===== src/rtl/aludec_pipe.sv =====
// RV32I ALU decoder with an ID->EX register; optional RV32M launch FSM under ALUDEC_RV32M_EN.
// Latency: one cycle from ID inputs to registered outputs; M ops keep md_busy high for MD_LATENCY cycles.
// Backpressure: flush > (md_busy | stall) hold > capture; md_busy tells the hazard unit to stall ID/IF.
module aludec_pipe #(
    parameter int CTRL_W     = 4,
    parameter int MD_LATENCY = 32
) (
    input  logic              clk,
    input  logic              reset,
    input  logic              id_valid,
    input  logic              opb5,
    input  logic [2:0]        funct3,
    input  logic              funct7b5,
    input  logic              funct7b0,
    input  logic [1:0]        ALUOp,
    input  logic              stall,
    input  logic              flush,
    output logic              ex_valid,
    output logic [CTRL_W-1:0] ALUControl_E,
    output logic              illegal_E,
    output logic              md_start,
    output logic [2:0]        md_op,
    output logic              md_busy,
    output logic              md_done
);

    localparam logic [3:0] ALU_ADD  = 4'b0000;
    localparam logic [3:0] ALU_SUB  = 4'b0001;
    localparam logic [3:0] ALU_AND  = 4'b0010;
    localparam logic [3:0] ALU_OR   = 4'b0011;
    localparam logic [3:0] ALU_XOR  = 4'b0100;
    localparam logic [3:0] ALU_SLT  = 4'b0101;
    localparam logic [3:0] ALU_SLTU = 4'b0110;
    localparam logic [3:0] ALU_SLL  = 4'b0111;
    localparam logic [3:0] ALU_SRL  = 4'b1000;
    localparam logic [3:0] ALU_SRA  = 4'b1001;

    logic [3:0] base_ctrl;
    logic [3:0] dec_ctrl;
    logic       dec_illegal;
    logic       dec_is_m;
    logic       capture;

    always_comb begin
        base_ctrl   = ALU_ADD;
        dec_illegal = 1'b0;
        case (ALUOp)
            2'b00: base_ctrl = ALU_ADD;
            2'b01: base_ctrl = ALU_SUB;
            2'b11: dec_illegal = 1'b1;
            default: begin
                case (funct3)
                    3'b000:  base_ctrl = (opb5 & funct7b5) ? ALU_SUB : ALU_ADD;
                    3'b001:  base_ctrl = ALU_SLL;
                    3'b010:  base_ctrl = ALU_SLT;
                    3'b011:  base_ctrl = ALU_SLTU;
                    3'b100:  base_ctrl = ALU_XOR;
                    3'b101:  base_ctrl = funct7b5 ? ALU_SRA : ALU_SRL;
                    3'b110:  base_ctrl = ALU_OR;
                    default: base_ctrl = ALU_AND;
                endcase
            end
        endcase
    end

`ifdef ALUDEC_RV32M_EN
    assign dec_is_m = (ALUOp == 2'b10) & opb5 & funct7b0 & ~funct7b5;
`else
    logic unused_funct7b0;
    assign unused_funct7b0 = funct7b0;
    assign dec_is_m        = 1'b0;
`endif

    // M ops drive the ALU as a plain add; the result comes from the M unit.
    assign dec_ctrl = dec_is_m ? ALU_ADD : base_ctrl;
    assign capture  = ~flush & ~md_busy & ~stall;

    always_ff @(posedge clk or negedge reset) begin
        if (!reset) begin
            ex_valid     <= 1'b0;
            ALUControl_E <= '0;
            illegal_E    <= 1'b0;
        end else if (flush) begin
            ex_valid     <= 1'b0;
            ALUControl_E <= '0;
            illegal_E    <= 1'b0;
        end else if (capture) begin
            ex_valid     <= id_valid;
            ALUControl_E <= CTRL_W'(dec_ctrl);
            illegal_E    <= dec_illegal;
        end
    end

`ifdef ALUDEC_RV32M_EN
    localparam int CNT_W = (MD_LATENCY > 1) ? $clog2(MD_LATENCY) : 1;

    typedef enum logic {MD_IDLE, MD_BUSY} md_state_t;

    md_state_t  state;
    md_state_t  state_nxt;
    logic [CNT_W-1:0] cnt;
    logic       m_launch;

    assign m_launch = capture & id_valid & dec_is_m;

    always_ff @(posedge clk or negedge reset) begin
        if (!reset) state <= MD_IDLE;
        else        state <= state_nxt;
    end

    always_comb begin
        state_nxt = state;
        case (state)
            MD_IDLE: if (m_launch) state_nxt = MD_BUSY;
            default: if (flush || cnt == '0) state_nxt = MD_IDLE;
        endcase
    end

    // The M unit runs independently of stall, so the counter ignores it.
    always_ff @(posedge clk or negedge reset) begin
        if (!reset) begin
            cnt      <= '0;
            md_start <= 1'b0;
            md_op    <= 3'b000;
        end else begin
            md_start <= m_launch;
            if (m_launch) begin
                cnt   <= CNT_W'(MD_LATENCY - 1);
                md_op <= funct3;
            end else if (flush) begin
                cnt <= '0;
            end else if (state == MD_BUSY && cnt != '0) begin
                cnt <= cnt - 1'b1;
            end
        end
    end

    always_comb begin
        md_busy = (state == MD_BUSY);
        md_done = (state == MD_BUSY) && (cnt == '0);
    end
`else
    assign md_start = 1'b0;
    assign md_op    = 3'b000;
    assign md_busy  = 1'b0;
    assign md_done  = 1'b0;
`endif

endmodule

===== config.mk =====
export PLATFORM = asap7
export DESIGN_NAME = aludec_pipe
export DESIGN_NICKNAME = d
export VERILOG_FILES = /design/src/rtl/aludec_pipe.sv
export SDC_FILE = /design/constraint.sdc
export NUM_CORES = 1
export LEC_CHECK = 0
export BUFFER_PORTS_ARGS = -buffer_cell BUFx3_ASAP7_75t_R
export CAP_MARGIN = 30
export CORE_AREA = 1 1 5.1 5.3
export CORNER = BC
export CTS_BUF_LIST = BUFx16f_ASAP7_75t_R
export CTS_CLUSTER_DIAMETER = 50
export DETAILED_ROUTE_END_ITERATION = 8
export DIE_AREA = 0 0 6.1 6.3
export PLACE_DENSITY = 0.68
export SETUP_SLACK_MARGIN = 40.0
export SLEW_MARGIN = 20
export SYNTH_ARGS = -nofsm -noshare
export SYNTH_HDL_FRONTEND = slang
export SYNTH_SLANG_ARGS = --single-unit

===== constraint.sdc =====
# times in ps, capacitances in fF
create_clock -name clk -period 90 [get_ports clk]
set_input_delay 4.5 -clock clk [delete_from_list [all_inputs] [get_ports clk]]
set_output_delay 4.5 -clock clk [all_outputs]
set_load 0.5 [all_outputs]

==> summary by stage, run 1 <==
Status
The run finished, with violations left. The checks that failed: setup timing.

Route
The remaining antenna violation count after routing is 0. The number of vias after detailed routing is between 500 and 600. The detailed-route wire length is between 100 and 150 um. The via count normalized by instance count is ~4.5. The wire length per cell is around 1.1 um. For this run, design rule violations remaining after detail routing come to 0.

In this run, the number of DRC markers left after iteration 0 of detailed routing was 0. For this run, the detailed router's first-pass iteration total came to 1.

Critical path
The depth of the most critical reg-to-reg path is 4. The launching point of the worst reg2reg path is ex_valid$_DFFE_PN0P_. The capturing element of the worst setup path is ex_valid. In this run the worst setup path begins at ex_valid$_DFFE_PN0P_. The worst register-to-register path has a setup slack of -10 ps. STA classifies the critical path endpoint as an output port. At the worst endpoint, the required time is 86 ps. The endpoint identified for the worst register-to-register timing path is ex_valid$_DFFE_PN0P_.

The top fanout value on the critical path is 2. STA classifies the critical path startpoint as a register. STA puts the critical path data arrival time at between 90 and 100 ps.

The critical path class is reg -> out.

Global route
Summed over all layers, the global routing overflow is 0. The first global-routing pass estimated between 200 and 250 um of wire. The via count of the first global-routing pass is between 500 and 600.

For this run, the total global-route usage over all layers was measured as 0.0470. Entering global routing, the biggest net connects 7 pins.

Floorplanning
The number of ports placed on the die boundary is 25. The region available for standard cell placement spans between 15 and 20 um2. Measured along the y axis, the die boundary spans ~6.3 um. The count of standard-cell rows is 15.

The die footprint is about 38 um2. The initial core utilization is 0.347. The die width is 6.10 um.

Placement
The global placer's final weighted congestion is 0.488. After legalization and detailed placement, the total HPWL measured 110 um. During placement, the flow inserted port buffers numbering 17. The placed instance count is 109. The instance area after placement is roughly 9 um2.

Clock network
The post-CTS setup-driven buffer insertion count is 0. The clock tree from TritonCTS is built. Clock-pin slew was measured on the worst setup and hold paths at about 5.4 ps. Clock tree synthesis inserted a total of 3 buffers. The tree built by TritonCTS fans out to 6 sinks. The CTS H-tree depth is 1. The clock root buffer is BUFx16f_ASAP7_75t_R.

The clock latency on the worst-skew pair is 26 ps. The maximum clock insertion buffer count is 2.

Timing
For the pin with the worst max-slew slack, the measured transition is 22.9 ps. The worst max-slew margin expressed relative to the limit is 0.928. The worst setup margin is -10.9 ps.

The final clock skew is 0 ps. The final-report hold violation count is 0. The portion of the clock cycle consumed by the worst path in the final layout is 1.12. The final max-slew violation count is 0. The post-layout minimum cycle time is 101 ps. The final setup violation count is 7. Setup repair after global routing could not meet its margin everywhere. Static timing analysis puts the maximum clock frequency at 9910 MHz.

Logic synthesis
The synthesized design spends more area on one cell type than any other, namely DFFASRHQNx1_ASAP7_75t_R. The count of distinct cell types in the synthesized netlist is 18. Counting instances in the post-synthesis netlist gives the leading cell types as 8 x INVx1_ASAP7_75t_R, 6 x BUFx2_ASAP7_75t_R, 6 x DFFASRHQNx1_ASAP7_75t_R. The number of storage elements in the synthesis netlist is 6. Of the post-synthesis cell area, the dominant cell type holds 0.400. The async set-or-reset flop fraction in the synthesized netlist is 1.00. The synthesized instance count is 48. The flip-flop cell with the highest count after synthesis is DFFASRHQNx1_ASAP7_75t_R. After synthesis, the cell types taking the most area are DFFASRHQNx1_ASAP7_75t_R 40%, BUFx2_ASAP7_75t_R 7.7%, AND2x2_ASAP7_75t_R 6.2%. The count of yosys warnings during synthesis is 1. The post-synthesis average cell area is 0.118 um2. INVx1_ASAP7_75t_R is the most common cell in the netlist. Of the synthesized area, sequential elements account for 0.400. The cell area that synthesis handed to floorplanning was roughly 5.7 um2.

Cells and area
The fraction of layout cells with a size suffix above 1 is 0.565. The share of the core filled with cells in the final layout is 0.620. The antenna diode instance count is 0. The finished layout holds roughly 120 standard cells, fillers aside.

For this run, the post-layout net count is 100. The post-route cell area is between 10 and 15 um2. The area growth from synthesis to final layout is 79.0%.

Power and ir drop
The power density normalized to cell area is approximately 50,000 nW/um2. Summed over all cells, the static leakage comes to approximately 0.0056 uW. Power comes to around 500 uW. Across the VDD grid, the largest voltage drop is around 0.015 V.

Hold path
The number of cells on the worst hold path is 3. The kind of path behind the tightest hold check is in -> reg.

Job
Max-cap violations in this run came to 0.
-- cells by family after synthesis --
family | Yosys count | synth area share
compound gates | 12 | 0.246
simple gates | 10 | 0.159
flops | 6 | 0.400
buf+inv | 18 | 0.179
other cells | 2 | 0.0154
-- cell usage in the layout (no fill, tap or decap), drive strengths merged, types with 2 or more instances in the layout --
cell type and count:
AND2 4, AND3 3, AO21 4, AO32 2, BUF 33, DFFASRHQN 6, INV 12, OA211 2
TIEHI 6, TIELO 6
-- worst max-delay path: stages, from the launching register on --
cell	delay, ps
DFFASRHQNx1_ASAP7_75t_R	37
INVx1_ASAP7_75t_R	10
BUFx3_ASAP7_75t_R	13
BUFx3_ASAP7_75t_R	11
-- worst min-delay path by stage --
stage	start	to	slack, ps
CTS	reset	ALUControl_E[0]$_DFFE_PN0P_	0.02
global placement	reset	ALUControl_E[0]$_DFFE_PN0P_	3
finish	id_valid	ex_valid$_DFFE_PN0P_	2
floorplan	reset	ALUControl_E[0]$_DFFE_PN0P_	-12
global route	id_valid	ex_valid$_DFFE_PN0P_	2
detailed placement	reset	ALUControl_E[0]$_DFFE_PN0P_	3
-- routing by layer --
metal	GRT usage	routed length, um	up-vias	share of wire
M5	0.0283	9	0	0.070
M3	0.0928	62	40	0.48
M4	0.0310	15	16	0.12
M1	-	-	214	-
M2	0.0794	41	252	0.32
M6	0	0	0	0
M7	0	0	-	0
-- layout make-up --
class | count | area [um2]
Tap cell | 30 | 0.875
Clock buffer | 3 | 0.962
Inverter | 12 | 0.598
Timing Repair Buffer | 30 | 2.64
Tie cell | 12 | 0.525
Fill cell | 107 | 6.23
Multi-Input combinational cell | 22 | 2.30
Sequential cell | 6 | 2.27
-- sequential cells by signal, indices dropped and copies added (netlist names) --
signal and count:
ALUControl_E 4, illegal_E 1, ex_valid 1
-- repair_timing --
action,4_1_cts,5_1_grt
pin swaps,0,1
hold buffers,2,1
endpoints found under the hold margin,6,2
resized for setup,0,0
endpoints found under the setup margin,12,12
-- through the flow --
| step | TNS, ps | hold slack, ps | setup slack [ps] |
|---|---|---|---|
| floorplan | -6.29 | -12.4 | -6.29 |
| global placement | -14.2 | 2.61 | -8.39 |
| detailed placement | -15.1 | 3.05 | -8.65 |
| CTS | -29.9 | 0.0200 | -11.2 |
| global route | -52.1 | 2.31 | -14.0 |
| finish | -28.8 | 2.19 | -10.9 |
-- report_power, final --
part | leakage [uW] | switching [uW] | internal [uW]
registers | 0.000619 | 1.65 | 66.2
clock network | 0.000978 | 64.2 | 302
logic | 0.00403 | 31.2 | 45.6
total | 0.00562 | 97.0 | 414
(Power assumes the default switching activity.)
==> run 2, diff against run 1 <==
- PLACE_DENSITY: 0.68 -> 0.67
==> summary by stage, run 2 (synthesis gave the netlist of run 1 again) <==
Critical path
STA classifies the critical path startpoint as a register. The top fanout value on the critical path is 2. The critical path class is reg -> out. For the worst setup path, the data required time is around 86 ps. The signal arrival time at the worst endpoint is 96 ps. The critical path endpoint category is an output port.

Clock network
The clock root buffer is BUFx16f_ASAP7_75t_R. The post-CTS resize count is 0. The clock tree from TritonCTS is built. The clock latency on the worst-skew pair is between 20 and 30 ps. The clock drives 6 sinks. Buffers inserted during clock tree synthesis total 3. Once the clock tree was built, the setup fixing pass inserted 0 buffers. After clock tree synthesis, the clock-pin slew on the worst setup and hold paths is 5 ps. The CTS H-tree depth is 1. The maximum clock insertion buffer count is 2.

Power and ir drop
The static leakage is 0.00556 uW. The completed layout was analyzed and its total power is approximately 510 uW. The maximum VDD drop is 0.0177 V. The power density normalized to cell area is ~51,000 nW/um2.

Timing
The worst max-slew margin expressed relative to the limit is 0.930. Setup violations remaining at the end of the flow were counted as 6. Setup repair after global routing could not meet its margin everywhere.

Dividing the final minimum period by the clock period gives 1.12. The final-report hold violation count was 0. Summed over all failing endpoints, the final setup total negative slack is -30.8 ps. The final max-slew violation count is 0. The smallest clock period supported by the final layout is computed as between 100 and 150 ps. The timing-limited maximum frequency is a little under 10,000 MHz. For the pin with the worst max-slew slack, the measured transition is 22.5 ps. The final clock skew is 0 ps. Across all setup checks in the final design, the least slack found is -10.8 ps.

Floorplanning
The die is ~6.3 um tall. The count of standard-cell rows is 15. For this configuration, the core starts out at a cell density of 0.347. The placeable core area is 16.4 um2. For this design the top-level I/O count stands at 25. The die footprint is ~38 um2. The die width is about 6 um.

Route
For this run, design rule violations remaining after detail routing come to 0. The count of TritonRoute iterations in the first routing pass is 2. After detailed routing, the average wire length per cell comes to between 1 and 1.5 um.

The remaining antenna violation count after routing is 0. The detailed router placed around 520 vias in this run. Summed over all layers, the routed wires come to between 100 and 150 um. The detailed router finished its first iteration with 3 violations.

The via count normalized by instance count is around 4.5.

Cells and area
The largest registers in the layout are ALUControl_E (4), ex_valid (1), illegal_E (1). After the last flow step, the layout net total stands at 99. After filler insertion, the fill cell instance count of the layout stands at 96. The top cell types in the final layout, fill and taps aside, are 25 x BUFx3_ASAP7_75t_R, 7 x INVx1_ASAP7_75t_R, 6 x DFFASRHQNx1_ASAP7_75t_R, 6 x TIEHIx1_ASAP7_75t_R, 6 x TIELOx1_ASAP7_75t_R. The share of the core filled with cells in the final layout is 0.615. The register with the most flip-flops in the layout has 4 of them. The antenna diode instance count is 0. The most common cell after layout, fill and taps aside is BUFx3_ASAP7_75t_R. The area growth from synthesis to layout is 77.4%. In the final layout, the share of cells above drive strength 1 is 0.560. The register name with the most flops is ALUControl_E. The post-route cell area is between 10 and 15 um2.

Job
Max-cap violations in this run came to 0.

Placement
The congestion estimate from routability-driven global placement came to approximately 0.47. Buffers placed on the I/O ports in this run total 17. The post-placement setup slack is -8.83 ps. The placed wire-length estimate is approximately 110 um. The placed instances occupy a cell area of between 8 and 9 um2.

Global route
The via count of the first global-routing pass is around 560. Global routing finished with a remaining overflow of 0. The global router's overall resource usage is 0.0460. The pin count of the biggest net entering global routing is 7. The first-pass GRT wire length is 208 um.

Status
The final reports fail on setup timing. The flow ran to the end, but the final reports show violations.

Hold path
The path class of the tightest hold or removal check is in -> reg.
run 2: cell types whose count changed in the layout (fill, tap and decap cells not counted), sizes merged:
cell  previous run  this run
BUF             33        32
run 2: final cells by class:
type                    instances  area [um2]  area share
flip-flops and latches          6        2.27       0.225
inverters                      12       0.598      0.0592
multi-input cells              22        2.30       0.228
clock buffers                   3       0.962      0.0954
well taps                      30       0.875      0.0867
repair buffers                 29        2.55       0.253
tie cells                      12       0.525      0.0520
run 2: final timing paths:
| kind | startpoint | to | slack (ps) | cells after the start |
|---|---|---|---|---|
| setup reg to reg | ex_valid$_DFFE_PN0P_ | ex_valid$_DFFE_PN0P_ | -10 | 4 |
| hold reg to reg | ALUControl_E[3]$_DFFE_PN0P_ | ALUControl_E[3]$_DFFE_PN0P_ | 52 | 2 |
| min in group asynchronous | reset | illegal_E$_DFFE_PN0P_ | 11 | 4 |
| setup / recovery | ex_valid$_DFFE_PN0P_ | ex_valid | -11 | 3 |
| hold / removal | id_valid | ex_valid$_DFFE_PN0P_ | 2 | 3 |
| max in group asynchronous | reset | ALUControl_E[3]$_DFFE_PN0P_ | 71 | 4 |
run 2: metrics by stage:
step / instances / hold slack [ps]
after global routing: 114 / 1.73
after CTS: 114 / 2.44
final: 114 / 2.31
after global placement: 108 / 2.64
after floorplan: 58 / -12.4
after detailed placement: 108 / 2.83
run 2: where the power goes:
part           internal (uW)  switching (uW)  total (uW)
combinational           44.5            30.8        75.3
sequential              66.2            1.60        67.8
clock                    302            66.0         368
total                    413            98.4         511
run 2: worst max-delay path, stage by stage, from the launching register on:
cell and delay (ps):
DFFASRHQNx1_ASAP7_75t_R 37, INVx1_ASAP7_75t_R 10, BUFx3_ASAP7_75t_R 13, BUFx3_ASAP7_75t_R 11
run 2: what timing repair did:
item / CTS / global route
endpoints found under the hold margin: 6 / 0
gates cloned: 0 / 0
hold buffers: 3 / 0
endpoints found under the setup margin: 12 / 12
pin swaps: 0 / 1
run 2: layer usage:
layer | up-vias | track usage | wire length (um)
M7 | - | 0 | 0
M1 | 212 | - | -
M2 | 248 | 0.0722 | 37
M4 | 18 | 0.0390 | 19
M6 | 0 | 0 | 0
M3 | 40 | 0.0781 | 55
M5 | 0 | 0.0424 | 14
